**config.mk**
```make
export PLATFORM = asap7
export DESIGN_NAME = fetch_unit_flat
export DESIGN_NICKNAME = d
export VERILOG_FILES = /design/src/rtl/fetch_unit_pkg.sv /design/src/rtl/fetch_unit_if.sv /design/src/rtl/fetch_queue.sv /design/src/rtl/fetch_unit.sv /design/src/flat_wrapper.sv
export SDC_FILE = /design/constraint.sdc
export NUM_CORES = 1
export LEC_CHECK = 0
export BUFFER_PORTS_ARGS = -buffer_cell BUFx4_ASAP7_75t_R
export CORE_MARGIN = 1
export CORE_UTILIZATION = 59
export CORNER = BC
export DETAILED_ROUTE_END_ITERATION = 16
export GPL_TIMING_DRIVEN = 0
export HOLD_SLACK_MARGIN = 10.0
export PLACE_DENSITY = 0.85
export SYNTH_ARGS = -nofsm -noshare
export SYNTH_HDL_FRONTEND = slang
export SYNTH_SLANG_ARGS = --single-unit
```
**constraint.sdc**
```tcl
# times in ps, capacitances in fF
create_clock -name clk -period 384 [get_ports clk]
set_clock_uncertainty 15 [all_clocks]
set_input_delay 76.8 -clock clk [delete_from_list [all_inputs] [get_ports clk]]
set_output_delay 76.8 -clock clk [all_outputs]
set_load 1 [all_outputs]
```
**src/rtl/fetch_unit_pkg.sv**
```systemverilog
// Shared types for the instruction fetch stage.
// State encoding, bus widths and the queued fetch entry layout.
package fetch_pkg;

    localparam int INSTR_W = 32;
    localparam int ADDR_W  = 32;
    localparam int ENTRY_W = ADDR_W + INSTR_W;

    typedef enum logic [1:0] {
        IDLE,
        REQ,
        DROP
    } fetch_state_t;

    typedef struct packed {
        logic [ADDR_W-1:0]  pc;
        logic [INSTR_W-1:0] instr;
    } fetch_entry_t;

endpackage

```
**src/rtl/fetch_unit_if.sv**
```systemverilog
// Handshake bundles for the fetch stage.
// imem_if: req/ack to instruction memory; instr_if: valid/ready to decode.
interface imem_if;
    import fetch_pkg::*;

    logic               imem_req;
    logic [ADDR_W-1:0]  imem_addr;
    logic               imem_ack;
    logic [INSTR_W-1:0] imem_data;

    modport master (
        output imem_req,
        output imem_addr,
        input  imem_ack,
        input  imem_data
    );

    modport slave (
        input  imem_req,
        input  imem_addr,
        output imem_ack,
        output imem_data
    );
endinterface

interface instr_if;
    import fetch_pkg::*;

    logic               instr_valid;
    logic [INSTR_W-1:0] instr;
    logic [ADDR_W-1:0]  instr_pc;
    logic               instr_ready;

    modport master (
        output instr_valid,
        output instr,
        output instr_pc,
        input  instr_ready
    );

    modport slave (
        input  instr_valid,
        input  instr,
        input  instr_pc,
        output instr_ready
    );
endinterface

```
**src/rtl/fetch_queue.sv**
```systemverilog
// Circular instruction queue; clear wins over push and pop.
// Ports: push/din, pop, clear, count, head (zero when empty).
module fetch_queue #(
    parameter  int QDEPTH = 2,
    parameter  int W      = 64,
    localparam int CW     = $clog2(QDEPTH + 1),
    localparam int PW     = (QDEPTH > 1) ? $clog2(QDEPTH) : 1
) (
    input  logic          clk,
    input  logic          rst_n,
    input  logic          push,
    input  logic [W-1:0]  din,
    input  logic          pop,
    input  logic          clear,
    output logic [CW-1:0] count,
    output logic [W-1:0]  head
);

    logic [W-1:0]  mem [QDEPTH];
    logic [PW-1:0] rd_ptr;
    logic [PW-1:0] wr_ptr;
    logic          do_push;
    logic          do_pop;

    function automatic logic [PW-1:0] nxt(input logic [PW-1:0] p);
        return (p == PW'(QDEPTH - 1)) ? '0 : p + 1'b1;
    endfunction

    assign do_pop  = pop && (count != '0);
    // A full queue may still accept a push when the head leaves
    assign do_push = push && ((count < CW'(QDEPTH)) || do_pop);
    assign head    = (count != '0) ? mem[rd_ptr] : '0;

    always_ff @(posedge clk) begin
        if (do_push && !clear) begin
            mem[wr_ptr] <= din;
        end
    end

    always_ff @(posedge clk or negedge rst_n) begin
        if (!rst_n) begin
            rd_ptr <= '0;
            wr_ptr <= '0;
            count  <= '0;
        end else if (clear) begin
            rd_ptr <= '0;
            wr_ptr <= '0;
            count  <= '0;
        end else begin
            if (do_push) begin
                wr_ptr <= nxt(wr_ptr);
            end
            if (do_pop) begin
                rd_ptr <= nxt(rd_ptr);
            end
            if (do_push && !do_pop) begin
                count <= count + 1'b1;
            end else if (do_pop && !do_push) begin
                count <= count - 1'b1;
            end
        end
    end

endmodule

```
**src/rtl/fetch_unit.sv**
```systemverilog
// Instruction fetch: one memory request per new pc, queued to decode.
// Ports: clk, rst_n, pc, flush, imem (req/ack master), dec (valid/ready master).
module fetch_unit
    import fetch_pkg::*;
#(
    parameter int QDEPTH = 2
) (
    input  logic              clk,
    input  logic              rst_n,
    input  logic [ADDR_W-1:0] pc,
    input  logic              flush,
    imem_if.master            imem,
    instr_if.master           dec
);

    localparam int CW = $clog2(QDEPTH + 1);

    fetch_state_t      state_q;
    fetch_state_t      state_d;
    logic [ADDR_W-1:0] last_pc_q;
    logic [ADDR_W-1:0] last_pc_d;
    logic [ADDR_W-1:0] addr_q;
    logic [ADDR_W-1:0] addr_d;
    logic              force_q;
    logic              force_d;
    logic              req_q;
    logic              req_d;
    logic              push;
    logic              pop;
    logic              trigger;
    logic [CW-1:0]     count;
    fetch_entry_t      push_e;
    fetch_entry_t      head_e;

    assign trigger = ((pc != last_pc_q) || force_q)
                   && (count < CW'(QDEPTH)) && !flush;

    always_comb begin
        state_d   = state_q;
        last_pc_d = last_pc_q;
        addr_d    = addr_q;
        force_d   = force_q;
        req_d     = req_q;
        push      = 1'b0;
        unique case (state_q)
            IDLE: begin
                if (trigger) begin
                    state_d   = REQ;
                    addr_d    = pc;
                    last_pc_d = pc;
                    force_d   = 1'b0;
                    req_d     = 1'b1;
                end
            end
            REQ: begin
                if (imem.imem_ack) begin
                    push    = !flush;
                    req_d   = 1'b0;
                    state_d = IDLE;
                end else if (flush) begin
                    // Request stays up: memory must finish the beat
                    state_d = DROP;
                end
            end
            DROP: begin
                if (imem.imem_ack) begin
                    req_d   = 1'b0;
                    state_d = IDLE;
                end
            end
            default: begin
                state_d = IDLE;
                req_d   = 1'b0;
            end
        endcase
        // Redirect may land on last_pc, so force a refetch
        if (flush) begin
            force_d = 1'b1;
        end
    end

    always_ff @(posedge clk or negedge rst_n) begin
        if (!rst_n) begin
            state_q   <= IDLE;
            last_pc_q <= '0;
            addr_q    <= '0;
            force_q   <= 1'b1;
            req_q     <= 1'b0;
        end else begin
            state_q   <= state_d;
            last_pc_q <= last_pc_d;
            addr_q    <= addr_d;
            force_q   <= force_d;
            req_q     <= req_d;
        end
    end

    assign push_e = '{pc: addr_q, instr: imem.imem_data};
    assign pop    = dec.instr_valid && dec.instr_ready;

    fetch_queue #(
        .QDEPTH (QDEPTH),
        .W      (ENTRY_W)
    ) u_queue (
        .clk   (clk),
        .rst_n (rst_n),
        .push  (push),
        .din   (push_e),
        .pop   (pop),
        .clear (flush),
        .count (count),
        .head  (head_e)
    );

    assign imem.imem_req  = req_q;
    assign imem.imem_addr = addr_q;

    assign dec.instr_valid = (count != '0);
    assign dec.instr       = head_e.instr;
    assign dec.instr_pc    = head_e.pc;

endmodule

```
**src/flat_wrapper.sv**
```systemverilog
// flat-port wrapper written by rule: the top's interface ports become plain ports
module fetch_unit_flat import fetch_pkg::*;
#(
    parameter int QDEPTH = 2
)
  (clk, rst_n, pc, flush, imem_imem_req, imem_imem_addr, imem_imem_ack, imem_imem_data, dec_instr_valid, dec_instr, dec_instr_pc, dec_instr_ready);
  imem_if imem_i ();
  instr_if dec_i ();
  input  logic clk;
  input  logic rst_n;
  input  logic [ADDR_W-1:0] pc;
  input  logic flush;
  output wire logic [$bits(imem_i.imem_req)-1:0] imem_imem_req;
  output wire logic [$bits(imem_i.imem_addr)-1:0] imem_imem_addr;
  input wire logic [$bits(imem_i.imem_ack)-1:0] imem_imem_ack;
  input wire logic [$bits(imem_i.imem_data)-1:0] imem_imem_data;
  output wire logic [$bits(dec_i.instr_valid)-1:0] dec_instr_valid;
  output wire logic [$bits(dec_i.instr)-1:0] dec_instr;
  output wire logic [$bits(dec_i.instr_pc)-1:0] dec_instr_pc;
  input wire logic [$bits(dec_i.instr_ready)-1:0] dec_instr_ready;
  assign imem_imem_req = imem_i.imem_req;
  assign imem_imem_addr = imem_i.imem_addr;
  assign imem_i.imem_ack = imem_imem_ack;
  assign imem_i.imem_data = imem_imem_data;
  assign dec_instr_valid = dec_i.instr_valid;
  assign dec_instr = dec_i.instr;
  assign dec_instr_pc = dec_i.instr_pc;
  assign dec_i.instr_ready = dec_instr_ready;
  fetch_unit #(.QDEPTH(QDEPTH)) u_core (.clk(clk), .rst_n(rst_n), .pc(pc), .flush(flush), .imem(imem_i), .dec(dec_i));
endmodule
```
After elaboration in Yosys (flattened, before gate mapping)

Memory sizes are Yosys's and may differ from the RTL's.
Index checks and enable logic that the tools add are counted.

Add/sub/neg operators: 4
$lt $le $gt $ge: 1
Eq/ne operators: 7
Mux-type cells: 25
Reduce and logical (&&, ||, !) cells: 25

Operators with widths:

| kind                  | number |
|---|---|
| $mux W64              | 1 |
| $ne A32 B32 Y1        | 1 |
| $mux W1               | 15 |
| $mux W2               | 7 |
| $reduce_bool A2 Y1    | 5 |
| $logic_and A1 B1 Y1   | 8 |
| $pmux W2 S3           | 1 |
| $reduce_and A2 Y1     | 3 |
| $ne A2 B1 Y1 const B  | 2 |
| $logic_not A1 Y1      | 3 |
| $ne A3 B3 Y1 const B  | 1 |
| $reduce_and A3 Y1     | 1 |
| $reduce_bool A3 Y1    | 1 |
| $add A1 B1 Y1 const B | 2 |
| $add A2 B1 Y2 const B | 1 |
| $eq A2 B1 Y1 const B  | 1 |
| $eq A2 B2 Y1 const B  | 1 |
| $logic_not A2 Y1      | 1 |
| $logic_or A1 B1 Y1    | 2 |
| $lt A2 B2 Y1 const B  | 1 |
| $ne A2 B2 Y1 const B  | 1 |
| $pmux W1 S2           | 1 |
| $reduce_or A2 Y1      | 1 |
| $sub A2 B1 Y2 const B | 1 |

Register bits: 40
RAM bits: 128
Input port bits: 69
Output and inout port bits: 98
Logic and storage cells: 70
Memories: 1

Memory list:

| name               | depth | width | read ports | clocked after Yosys merged registers in | write ports | RTL line          | source |
|---|---|---|---|---|---|---|---|
| u_core.u_queue.mem | 2     | 64    | 1          | 0                                       | 1           | fetch_queue.sv:19 | `logic [W-1:0] mem [QDEPTH];` |

Depth between registers and ports, before layout

Gate-level depths: netlist of the first run.

Word-level depth: 10
Mapped depth: 9
Depth with buffers taken out: 6

Cells and area by module

Synthesis of the first run repeated with hierarchy kept, for this count alone.

Cell total of the unflattened synthesis: 892
Area, all modules: 121.306 µm²

By module, submodules not included:

| module      | instances | cells an instance | area each (µm²) | sequential area each (µm²) |
|---|---|---|---|---|
| fetch_queue | 1         | 656               | 88.049          | 38.841 |
| fetch_unit  | 1         | 236               | 33.257          | 13.647 |

Least setup slack after synthesis of the first run

No wires, ideal clock.

Path kind: in2reg
From: in flush
To: mem u_core.u_queue.mem[1][59]
Library setup time: 15.1 ps
Data arrival time: 243.2 ps
Required time: 353.9 ps
Setup slack: 110.8 ps
Cell stages on the path: 9
Buffers on the path: 3
Cells stage by stage: INVx1 AND2x2 AND3x1 OA211x2 BUFx3 BUFx3 BUFx3 NAND2x1 OA21x2

Cells in the longest elaborated chain, start to end: 7

Ends and longest elaborated chain:

| element                         | RTL line                            | source |
|---|---|---|
| start, declared                 | flat_wrapper.sv:12                  | `input logic flush;` |
| $logic_not A1 Y1 *              | fetch_queue.sv:35, fetch_unit.sv:57 |  |
| $mux W1                         | fetch_unit.sv:56                    | `if (imem.imem_ack) begin` |
| $mux W1                         | fetch_unit.sv:45                    | `unique case (state_q)` |
| $logic_and A1 B1 Y1             | fetch_queue.sv:31                   | `assign do_push = push && ((count < CW'(QDEPTH)) \|\| do_pop);` |
| $logic_and A1 B1 Y1 *           | fetch_queue.sv:35                   | `if (do_push && !clear) begin` |
| $mux W1 *                       | fetch_queue.sv:35                   |  |
| $mux W1 (implied by the code) * | fetch_queue.sv:36                   | `mem[wr_ptr] <= din;` |
| end, declared                   | fetch_queue.sv:19                   |  |

Every way passes the cells marked *; elsewhere a longest branch is shown, timed or not.

Worst setup path after layout of the first run

From: reg u_core.u_queue.count[1]
To: out dec_instr_pc[15]

Cells in the longest elaborated chain, start to end: 2

Ends and longest elaborated chain:

| element                | RTL line           | source |
|---|---|---|
| start, declared        | fetch_queue.sv:15  | `output logic [CW-1:0] count,` |
| start signal, assigned | fetch_queue.sv:57  | `count <= count + 1'b1;` |
| start signal, assigned | fetch_queue.sv:59  | `count <= count - 1'b1;` |
| $reduce_bool A2 Y1     | fetch_queue.sv:32  | `assign head = (count != '0) ? mem[rd_ptr] : '0;` |
| $mux W64               | fetch_queue.sv:32  |  |
| end, declared          | flat_wrapper.sv:19 | `output wire logic [$bits(dec_i.instr_pc)-1:0] dec_instr_pc;` |

No other way between the ends.

==> reports/metrics.cfg, run 1 <==
[pwr]
p_leak_nw=92.4
internal_power_w=0.00181
seq_power_share=0.475
p_sw_w=0.000728
clockPowerShare=0.269
peakVddDrop_mv=5.73
powerDensity_nw_per_um2=17800
switching_share=0.286
power.combinational.fraction=0.256

[cts]
htree_num_levels=4
hold_buffers=0
clockRootBuffer=BUFx4
numClockSinks=168
cts_resized=0
numCtsBuffers=17
clkTransAtPathRegs_ps=14
cts_setup_buffers=0
ctsLongestPathBuffers=2
cts_tree=done
clk_latency_ps=63

[setup_path]
required_ps=292
max_stage_delay_ps=39
cpMaxStageDelayCell=DFFASRHQNx1
arrival_ps=246
crit_chain=BUFx2 -> NAND2x1 -> BUFx2 -> BUFx2 -> OA211x2 -> BUFx4
crit_path_start_kind=flip-flop
worst-r2r-setup-slack_ps=103
path_common_cell=BUFx2
reg2reg_from=u_core.last_pc_q[0]$_DFFE_PN0P_
critical_path_class=flip-flop to primary output
critPathLaunch=u_core.u_queue.count[1]$_DFFE_PN0P_
critical_path.max_fanout=10
critical_path.endpoint_type=primary output

[drt]
route.vias.total=8655
drt-pass1-iter-count=4
wl_um=2580
drt-wirelength-per-cell_um=2.14
via_per_inst=7.19
antenna_left=0
drcViolationCount=0
drtIter0Drc=153

[timing]
worst_pin_slew_ps=102
setup_violations=0
hold_viol=0
fin_setup_tns_ps=0
rsz0062_at_grt=no
timing.final.crit_share=0.880
maxSlewHeadroom=0.682
drv_slew=0
fin_crit_ps=338
fmaxAchievable_ghz=2.96

[placed_design]
place_congestion=0.567
io_buffers=165
place_area_um2=136
hpwl_um=1900

[grt]
grt_pass1_vias=7860
overflow=0
grt_use_total=0.124
grt_max_degree=41
grt_pass1_wl_um=3950

[yosys]
synth-seq-cells=168
synth.cell_area_um2=114
yosysTopAreaCellShare=0.327
ys_warn_count=1
syn_inst=865
yosys.area.top_type=DFFHQNx1
synth.area.top_cells=DFFHQNx1 33%, DFFASRHQNx1 13%, NAND2x1 7.6%
ys_seq_area_frac=0.460
netlist-cell-type-count=33
post_synth.cell_area_avg_um2=0.132

[finish]
final_area_um2=142
regArea_um2=52.5
multi_input_area_um2=51.9
fillers=997
diodes=0
area.growth.synth_to_final_pct=24.9
nets=1158
drive_gt1_frac=0.407

[die]
ios=167
die_h_um=15.9
fp.coreArea_um2=191
start_util=0.597
fp.dieW_um=15.9
dieArea_um2=253
rows=51

[flow_run]
cap_violations=0

[run_status]
status=finished, final reports clean

[worst_hold_path]
hp-class=primary input to asynchronous set/reset pin

[metal layers]
metal	vias to the layer above	routed length (µm)	global-route usage
M6	0	0	0
M2	4677	901	0.286
M3	610	1240	0.245
M7	-	0	0
M5	0	124	0.0387
M1	3243	-	-
M4	125	314	0.0363
[stage by stage]
| stage | utilization | hold slack [ps] | std cells | total power (W) | worst slack (ps) |
|---|---|---|---|---|---|
| detailed placement | 0.710 | 21.7 | 1171 | 0.00187 | 69.0 |
| global placement | 0.710 | 21.2 | 1171 | 0.00186 | 69.3 |
| floorplan | - | 20.5 | 904 | 0.00169 | 111 |
| finish | 0.745 | 15.8 | 1204 | 0.00254 | 46.2 |
| CTS | 0.745 | 10.2 | 1203 | 0.00254 | 46.8 |
| global route | 0.745 | 13.6 | 1204 | 0.00260 | 38.3 |
[worst max-delay path: cells and delay by family, from the launching register on]
| family | cells | cell delay, ps |
|---|---|---|
| AO/OA/AOI/OAI | 1 | 32 |
| AND/OR/NAND/NOR | 1 | 14 |
| flip-flops | 1 | 39 |
| buffers and inverters | 4 | 96 |
[cells in the mapped netlist]
cell type and number:
DFFHQNx1 128, INVx1 109, NAND2x1 99, AO21x1 91, AND2x2 68, OA211x2 66
BUFx2 48, DFFASRHQNx1 40, AND3x1 37, NOR2x1 35, OA21x2 35, AOI21x1 34
AO21x2 10, BUFx3 10, OR4x1 9, XNOR2x1 8, AO22x1 6, OAI22x1 6
XNOR2x2 6, AO221x1 3, OAI21x1 3, AND4x1 2, BUFx6f 2, AO222x2 1
AO32x1 1, BUFx4f 1, INVx2 1, MAJx2 1, NAND2x2 1, OR3x1 1
OR4x2 1, OR5x1 1, TIEHIx1 1
[sequential cells by signal, indices dropped and copies added (netlist names)]
signal                 count
u_core.force_q             1
u_core.imem.imem_req       1
u_core.last_pc_q          32
u_core.state_q             2
u_core.u_queue.count       2
u_core.u_queue.mem       128
u_core.u_queue.rd_ptr      1
u_core.u_queue.wr_ptr      1
[final timing paths]
| kind | cells past startpoint | to |
|---|---|---|
| setup reg to reg | 7 | u_core.last_pc_q[22]$_DFFE_PN0P_ |
| hold / removal | 2 | u_core.imem.imem_req$_DFFE_PN0P_ |
| min in group clk | 2 | u_core.u_queue.mem[0][20]$_DFFE_PP_ |
| setup / recovery | 6 | dec_instr_pc[15] |
| max in group asynchronous | 2 | u_core.force_q$_DFFE_PN1P_ |
| hold reg to reg | 1 | u_core.u_queue.mem[0][42]$_DFFE_PP_ |
[power groups by stage]
| stage | clock (W) | combinational (W) | sequential, W |
|---|---|---|---|
| finish | 0.000684 | 0.000651 | 0.00121 |
| floorplan | 0 | 0.000484 | 0.00121 |
| global route | 0.000705 | 0.000681 | 0.00122 |
| detailed placement | 0 | 0.000645 | 0.00123 |
| CTS | 0.000686 | 0.000650 | 0.00121 |
| global placement | 0 | 0.000638 | 0.00122 |
[area by class of cell]
type                       count  area share
sequential                   168       0.368
multi-input combinational    525       0.365
timing repair buffer         166       0.119
clock buffer                  23      0.0373
inverter                     110      0.0339
buffer                        61      0.0336
tap                          102      0.0209
tie                           40      0.0123
clock inverter                 9      0.0102
[kinds of logic after synthesis]
family                     count (synthesis)  synth area share
AOI/OAI and AO/OA                        256             0.236
xor gates and xnor gates                  14            0.0207
adders and majority gates                  1           0.00115
buffers and inverters                    171            0.0842
DFF                                      168             0.460
other                                      1          0.000383
and+or+nand+nor                          254             0.197
[cells in the final DEF (no fill, tap or decap), types with 37 or more instances in the layout]
cell           n
AO21x1        91
DFFASRHQNx1   40
BUFx4        166
AND2x2        68
INVx1        109
AND3x1        37
DFFHQNx1     128
BUFx2         50
TIEHIx1       40
NAND2x1       99
OA211x2       66
(Power assumes the default switching activity.)
==> run 2, diff against run 1 <==
--- a/config.mk
+++ b/config.mk
@@ -5,14 +5,15 @@
 export SDC_FILE = /design/constraint.sdc
 export NUM_CORES = 1
 export LEC_CHECK = 0
+export ABC_CLOCK_PERIOD_IN_PS = 354
 export BUFFER_PORTS_ARGS = -buffer_cell BUFx4_ASAP7_75t_R
 export CORE_MARGIN = 1
-export CORE_UTILIZATION = 59
+export CORE_UTILIZATION = 56
 export CORNER = BC
 export DETAILED_ROUTE_END_ITERATION = 16
 export GPL_TIMING_DRIVEN = 0
 export HOLD_SLACK_MARGIN = 10.0
-export PLACE_DENSITY = 0.85
+export PLACE_DENSITY = 0.81
 export SYNTH_ARGS = -nofsm -noshare
 export SYNTH_HDL_FRONTEND = slang
 export SYNTH_SLANG_ARGS = --single-unit
==> constraint.sdc (replaced) <==
# times in ps, capacitances in fF
create_clock -name clk -period 354 [get_ports clk]
set_clock_uncertainty 15 [all_clocks]
set_input_delay 70.8 -clock clk [delete_from_list [all_inputs] [get_ports clk]]
set_output_delay 70.8 -clock clk [all_outputs]
set_load 1 [all_outputs]
==> run 2 against run 1 <==
Effect of this change: clock-buffer cell count rose by 1; hold slack got worse by 3.2 ps; clock power rose by 7.2%; largest cell class unchanged.
==> reports/metrics.cfg, run 2 (synthesis gave the netlist of run 1 again) <==
[die]
start_util=0.572  ; was 0.597
fp.dieW_um=16.3  ; was 15.9 µm
ios=167  ; unchanged
die_h_um=16.3  ; was 15.9 µm
dieArea_um2=265  ; was 253 µm²
fp.coreArea_um2=199  ; was 191 µm²
rows=52  ; was 51

[drt]
dr_wl_m3_um=1220  ; was 1240 µm
drt-wirelength-per-cell_um=2.10  ; was 2.14 µm
wl_um=2580  ; about the same
antenna_left=0  ; unchanged
drt-pass1-iter-count=4  ; unchanged
drcViolationCount=0  ; unchanged
wl_m2_um=940  ; was 901 µm
route.vias.total=8513  ; was 8655
wl_m4_um=301  ; was 314 µm
via_per_inst=6.91  ; was 7.19
drtIter0Drc=142  ; was 153

[setup_path]
cp_top_family=buffers and inverters  ; unchanged
path_common_cell=BUFx2  ; unchanged
critical_path.endpoint_type=primary output  ; unchanged
worst-r2r-setup-slack_ps=72  ; was 103 ps
crit_path_start_kind=flip-flop  ; unchanged
arrival_ps=249  ; was 246 ps
required_ps=268  ; was 292 ps
max_stage_delay_ps=40  ; was 39 ps
cpMaxStageDelayCell=DFFASRHQNx1  ; unchanged
critical_path.max_fanout=10  ; unchanged
crit_chain=BUFx2 -> NAND2x1 -> BUFx2 -> BUFx2 -> OA211x2 -> BUFx4  ; unchanged
worstPathBufferInverterCount=4  ; unchanged
critical_path_class=flip-flop to primary output  ; unchanged

[placed_design]
hpwl_um=1920  ; was 1900 µm
place_area_um2=136  ; about the same
place_congestion=0.576  ; was 0.567
io_buffers=165  ; unchanged

[finish]
nets=1184  ; was 1158
regArea_um2=52.5  ; unchanged
drive_gt1_frac=0.421  ; was 0.407
final_area_um2=144  ; was 142 µm²
layout_commonest_cell=BUFx4  ; unchanged
top_register=u_core.u_queue.mem  ; unchanged
multi_input_area_um2=51.9  ; unchanged
fillers=1060  ; was 997
largest_reg_flops=128  ; unchanged
diodes=0  ; unchanged
fin_util=0.722  ; was 0.745
area.growth.synth_to_final_pct=26.2  ; was 24.9%
mostFrequentLayoutCells=166 x BUFx4, 128 x DFFHQNx1, 109 x INVx1  ; unchanged
reg_top3=u_core.u_queue.mem: 128 flops, u_core.last_pc_q: 32 flops  ; unchanged

[timing]
fin_crit_ps=335
whs_ps=12.5  ; was 15.8 ps
fin_setup_tns_ps=0  ; unchanged
worst_pin_slew_ps=95.0  ; was 102 ps
maxSlewHeadroom=0.703  ; was 0.682
rsz0062_at_grt=no  ; unchanged
timing.final.crit_share=0.946
fmaxAchievable_ghz=2.99
hold_viol=0  ; unchanged
setup_violations=0  ; unchanged
drv_slew=0  ; unchanged

[pwr]
powerDensity_nw_per_um2=19100  ; was 17800 nW/µm²
internal_power_w=0.00197  ; was 0.00181 W
switching_share=0.286  ; about the same
peakVddDrop_mv=5.42  ; was 5.73 mV
p_leak_nw=93.5  ; was 92.4 nW
seq_power_share=0.476  ; was 0.475
p_sw_w=0.000787  ; was 0.000728 W
clockPowerShare=0.266  ; was 0.269
finalPower_w=0.00275  ; was 0.00254 W
power.combinational.fraction=0.258  ; was 0.256

[cts]
numCtsBuffers=17  ; unchanged
clockRootBuffer=BUFx4  ; unchanged
cts_setup_buffers=0  ; unchanged
cts_tree=done  ; unchanged
numClockSinks=168  ; unchanged
clk_latency_ps=64  ; was 63 ps
clkTransAtPathRegs_ps=14  ; about the same
htree_num_levels=4  ; unchanged
ctsLongestPathBuffers=2  ; unchanged

[grt]
grt_pass1_wl_um=3970  ; was 3950 µm
grt_pass1_vias=7922  ; was 7860
grt_max_degree=41  ; unchanged
overflow=0  ; unchanged
grt_use_total=0.119  ; was 0.124

[run_status]
status=finished, final reports clean  ; unchanged

[worst_hold_path]
hp-class=primary input to asynchronous set/reset pin  ; unchanged

[flow_run]
cap_violations=0  ; unchanged

## run 2: area by class of cell
type / count / share of cell area
Sequential cell: 168 / 0.365
Multi-Input combinational cell: 525 / 0.361
Timing Repair Buffer: 192 / 0.131
Clock buffer: 24 / 0.0365
Inverter: 110 / 0.0335
Buffer: 61 / 0.0332
Tap cell: 104 / 0.0211
Tie cell: 40 / 0.0122
Clock inverter: 8 / 0.00729
## run 2: timing repair
item / in CTS / in global routing
hold endpoints to repair: 27 / 23
setup endpoints to repair: 0 / 0
resized for setup: 0 / 0
hold buffers: 4 / 23
## run 2: through the flow
step                setup WS, ps  std cells
CTS                         20.3       1209
global placement            42.7       1173
floorplan                   86.8        904
finish                      19.1       1232
global route                10.2       1232
detailed placement          41.5       1173
## run 2: path summary, 6_finish.rpt
| path | cells past startpoint | to | start |
|---|---|---|---|
| max | 6 | dec_instr_pc[19] | u_core.u_queue.count[1]$_DFFE_PN0P_ |
| min | 2 | u_core.last_pc_q[16]$_DFFE_PN0P_ | rst_n |
| max reg2reg | 7 | u_core.last_pc_q[21]$_DFFE_PN0P_ | u_core.last_pc_q[10]$_DFFE_PN0P_ |
| min reg2reg | 1 | u_core.u_queue.mem[0][32]$_DFFE_PP_ | u_core.u_queue.mem[0][32]$_DFFE_PP_ |
| max in group asynchronous | 2 | u_core.force_q$_DFFE_PN1P_ | rst_n |
| min in group clk | 2 | u_core.u_queue.mem[0][27]$_DFFE_PP_ | imem_imem_data[27] |
## run 2: power groups by stage
| stage | logic (W) | registers [W] | clock network [W] |
|---|---|---|---|
| 5_1_grt | 0.000746 | 0.00132 | 0.000758 |
| 4_1_cts | 0.000705 | 0.00131 | 0.000736 |
| 2_1_floorplan | 0.000525 | 0.00131 | 0 |
| 3_5_place_dp | 0.000700 | 0.00133 | 0 |
| 6_report | 0.000711 | 0.00131 | 0.000733 |
| 3_3_place_gp | 0.000693 | 0.00133 | 0 |
## run 2: routing by layer
metal,global-route usage,share of wire,up-vias
M2,0.274,0.36,4522
M6,0,0.0015,0
M5,0.0395,0.046,3
M3,0.228,0.47,572
M7,0,0,-
M1,-,-,3296
M4,0.0396,0.12,120
==> run 3, diff against run 2 <==
--- a/config.mk
+++ b/config.mk
@@ -8,12 +8,14 @@
 export ABC_CLOCK_PERIOD_IN_PS = 354
 export BUFFER_PORTS_ARGS = -buffer_cell BUFx4_ASAP7_75t_R
 export CORE_MARGIN = 1
-export CORE_UTILIZATION = 56
+export CORE_UTILIZATION = 57
 export CORNER = BC
 export DETAILED_ROUTE_END_ITERATION = 16
 export GPL_TIMING_DRIVEN = 0
 export HOLD_SLACK_MARGIN = 10.0
-export PLACE_DENSITY = 0.81
+export PLACE_DENSITY = 0.82
 export SYNTH_ARGS = -nofsm -noshare
 export SYNTH_HDL_FRONTEND = slang
+export SYNTH_HIERARCHICAL = 1
+export SYNTH_MINIMUM_KEEP_SIZE = 0
 export SYNTH_SLANG_ARGS = --single-unit
==> run 3 against run 2 <==
Effect of this change: maximum frequency increased by 3.2%; cell count grew 1.2%; clock power fell by 12%; largest power group unchanged; critical path type unchanged; combinational power grew 13%; sequential power is 5% lower; die area grew 3.9%; area after synthesis is 6.3% higher; critical endpoint is now dec_instr[29]; first-iteration DRC count increased by 31%; sequential share of layout area is 1.5 points lower; total power fell by 2.4%; utilization fell by 0.052 points.
==> reports/metrics.cfg, run 3 <==
[run_status]
status=finished, final reports clean  ; unchanged

[drt]
drt-pass1-iter-count=4  ; unchanged
antenna_left=0  ; unchanged
wl_m2_um=1040  ; was 940 µm
route.vias.total=8665  ; was 8513
wl_um=2600  ; was 2580 µm
dr_wl_m3_um=1270  ; was 1220 µm
drt-wirelength-per-cell_um=2.09  ; was 2.10 µm
via_per_inst=6.95  ; was 6.91
top_layer_used=M5  ; was M6
drtIter0Drc=186  ; was 142
drcViolationCount=0  ; unchanged
wl_m4_um=221  ; was 301 µm

[setup_path]
arrival_ps=239  ; was 249 ps
reg2reg_from=u_core/u_queue/count[1]$_DFFE_PN0P_  ; was u_core.last_pc_q[10]$_DFFE_PN0P_
rr_worst_depth=11  ; was 7
critical_path.endpoint_type=primary output  ; unchanged
crit_path_start_kind=flip-flop  ; unchanged
critical_path.max_fanout=10  ; unchanged
required_ps=268  ; about the same
worstReg2RegEnd=u_core/u_queue/mem[1][34]$_DFFE_PP_  ; was u_core.last_pc_q[21]$_DFFE_PN0P_
critical_path_class=flip-flop to primary output  ; unchanged
worst-r2r-setup-slack_ps=83  ; was 72 ps

[yosys]
yosys.area.top_type=DFFHQNx1  ; unchanged
ys_warn_count=34  ; was 1
synth_ff_type=DFFHQNx1  ; unchanged
yosys-top-cells-count=134 x NAND2x1, 128 x DFFHQNx1, 109 x INVx1  ; was 128 x DFFHQNx1, 109 x INVx1, 99 x NAND2x1
post_synth.cell_area_avg_um2=0.136  ; was 0.132 µm²
synth.area.top_cells=DFFHQNx1 31%, DFFASRHQNx1 13%, NAND2x1 9.7%  ; was DFFHQNx1 33%, DFFASRHQNx1 13%, NAND2x1 7.6%
async_reset_ff_frac=0.238  ; unchanged
synthMostInstantiatedCell=NAND2x1  ; was DFFHQNx1
yosysTopAreaCellShare=0.308  ; was 0.327
synth-seq-cells=168  ; unchanged
ys_seq_area_frac=0.433  ; was 0.460
syn_inst=892  ; was 865
synth.cell_area_um2=121  ; was 114 µm²
netlist-cell-type-count=40  ; was 33

[finish]
layout_commonest_cell=BUFx4  ; unchanged
diodes=0  ; unchanged
area.growth.synth_to_final_pct=23.6  ; was 26.2%
regArea_um2=52.5  ; unchanged
drive_gt1_frac=0.459  ; was 0.421
nets=1197  ; was 1184
largest_reg_flops=128  ; unchanged
mostFrequentLayoutCells=167 x BUFx4, 134 x NAND2x1, 128 x DFFHQNx1  ; was 166 x BUFx4, 128 x DFFHQNx1, 109 x INVx1
multi_input_area_um2=55.9  ; was 51.9 µm²
top_register=u_core/u_queue/mem  ; was u_core.u_queue.mem
fillers=1170  ; was 1060

[timing]
fin_crit_ps=325  ; was 335 ps
fmaxAchievable_ghz=3.08  ; was 2.99 GHz
setup_violations=0  ; unchanged
hold_viol=0  ; unchanged
drv_slew=0  ; unchanged
fin_setup_tns_ps=0  ; unchanged
maxSlewHeadroom=0.671  ; was 0.703
timing.final.crit_share=0.917  ; was 0.946
worst_pin_slew_ps=105  ; was 95.0 ps
rsz0062_at_grt=no  ; unchanged

[pwr]
clockPowerShare=0.239  ; was 0.266
internal_power_w=0.00189  ; was 0.00197 W
p_leak_nw=100  ; was 93.5 nW
seq_power_share=0.462  ; was 0.476
peakVddDrop_mv=6.04  ; was 5.42 mV
switching_share=0.297  ; was 0.286
power.combinational.fraction=0.300  ; was 0.258
finalPower_w=0.00269  ; was 0.00275 W
powerDensity_nw_per_um2=17900  ; was 19100 nW/µm²
p_sw_w=0.000799  ; was 0.000787 W

[die]
fp.dieW_um=16.6  ; was 16.3 µm
die_h_um=16.6  ; was 16.3 µm
start_util=0.584  ; was 0.572
dieArea_um2=275  ; was 265 µm²
rows=53  ; was 52
fp.coreArea_um2=208  ; was 199 µm²
ios=167  ; unchanged

[cts]
cts_resized=0  ; unchanged
clkTransAtPathRegs_ps=14  ; about the same
numClockSinks=168  ; unchanged
ctsLongestPathBuffers=2  ; unchanged
clockRootBuffer=BUFx4  ; unchanged
cts_tree=done  ; unchanged
numCtsBuffers=17  ; unchanged
htree_num_levels=4  ; unchanged
clk_latency_ps=63  ; was 64 ps

[grt]
grt_max_degree=41  ; unchanged
grt_use_total=0.114  ; was 0.119
grt_pass1_vias=7988  ; was 7922
grt_pass1_wl_um=4050  ; was 3970 µm
overflow=0  ; unchanged

[flow_run]
cap_violations=0  ; unchanged

[worst_hold_path]
hp-class=primary input to asynchronous set/reset pin  ; unchanged

[placed_design]
io_buffers=166  ; was 165
hpwl_um=1930  ; was 1920 µm
place_congestion=0.574  ; was 0.576

-- run 3: repair_timing --
action / in CTS / in global routing
hold buffers: 2 / 11
hold endpoints to repair: 39 / 11
setup buffers: 0 / 0
-- run 3: layer usage --
metal  GRT usage  vias to the layer above
M7             0                        -
M6             0                        0
M5        0.0284                        0
M4        0.0308                       92
M3         0.220                      525
M2         0.278                     4674
M1             -                     3374
-- run 3: worst max-delay path, cell delays in order, from the launching register on --
cell	delay [ps]
DFFASRHQNx1	43
BUFx6f	17
NAND2x1	10
BUFx2	29
BUFx2	28
OA211x2	29
BUFx4	19
-- run 3: layout make-up --
cell class	count	area share
repair buffers	179	0.119
multi-input cells	550	0.373
clock buffers	19	0.0256
tie cells	40	0.0117
well taps	106	0.0206
plain buffers	63	0.0535
flip-flops and latches	168	0.350
inverters	109	0.0318
clock inverters	13	0.0144
-- run 3: worst max-delay path by stage --
stage	startpoint	endpoint	slack, ps	depth (start not counted)
3_3_place_gp	flush	u_core/u_queue/mem[1][36]$_DFFE_PP_	69	9
6_report	u_core/u_queue/count[1]$_DFFE_PN0P_	dec_instr[29]	29	6
4_1_cts	u_core/u_queue/count[1]$_DFFE_PN0P_	dec_instr_pc[2]	29	6
3_5_place_dp	flush	u_core/u_queue/mem[1][36]$_DFFE_PP_	69	9
2_1_floorplan	pc[16]	u_core/imem.imem_addr[21]$_DFFE_PN0P_	102	6
5_1_grt	u_core/u_queue/count[1]$_DFFE_PN0P_	dec_instr_pc[2]	20	6
-- run 3: cells by family (layout without fill, tap and decap cells) --
family	after synthesis	after routing	share of synthesized area
xor+xnor	21	21	0.0278
other cells	2	40	0.000721
simple gates	283	283	0.210
fa+ha+maj	1	1	0.00108
buf+inv	172	383	0.105
flops	168	168	0.433
compound gates	245	245	0.222
-- run 3: through the flow --
stage | utilization | hold WS [ps] | instance area, µm² | setup slack [ps] | instances
final | 0.721 | 12.2 | 150 | 29.4 | 1247
after global routing | 0.721 | 10.0 | 150 | 20.5 | 1247
after CTS | 0.717 | 10.2 | 149 | 29.4 | 1236
after detailed placement | 0.688 | 23.4 | 143 | 69.5 | 1202
after global placement | 0.688 | 23.1 | 143 | 68.8 | 1202
after floorplan | - | 22.2 | 123 | 102 | 930
-- run 3: power by group through the flow --
stage	clock network (W)	registers (W)	logic, W
after global routing	0.000666	0.00125	0.000840
after global placement	0	0.00126	0.000789
after CTS	0.000644	0.00124	0.000802
after detailed placement	0	0.00126	0.000797
final	0.000642	0.00124	0.000805
after floorplan	0	0.00125	0.000620
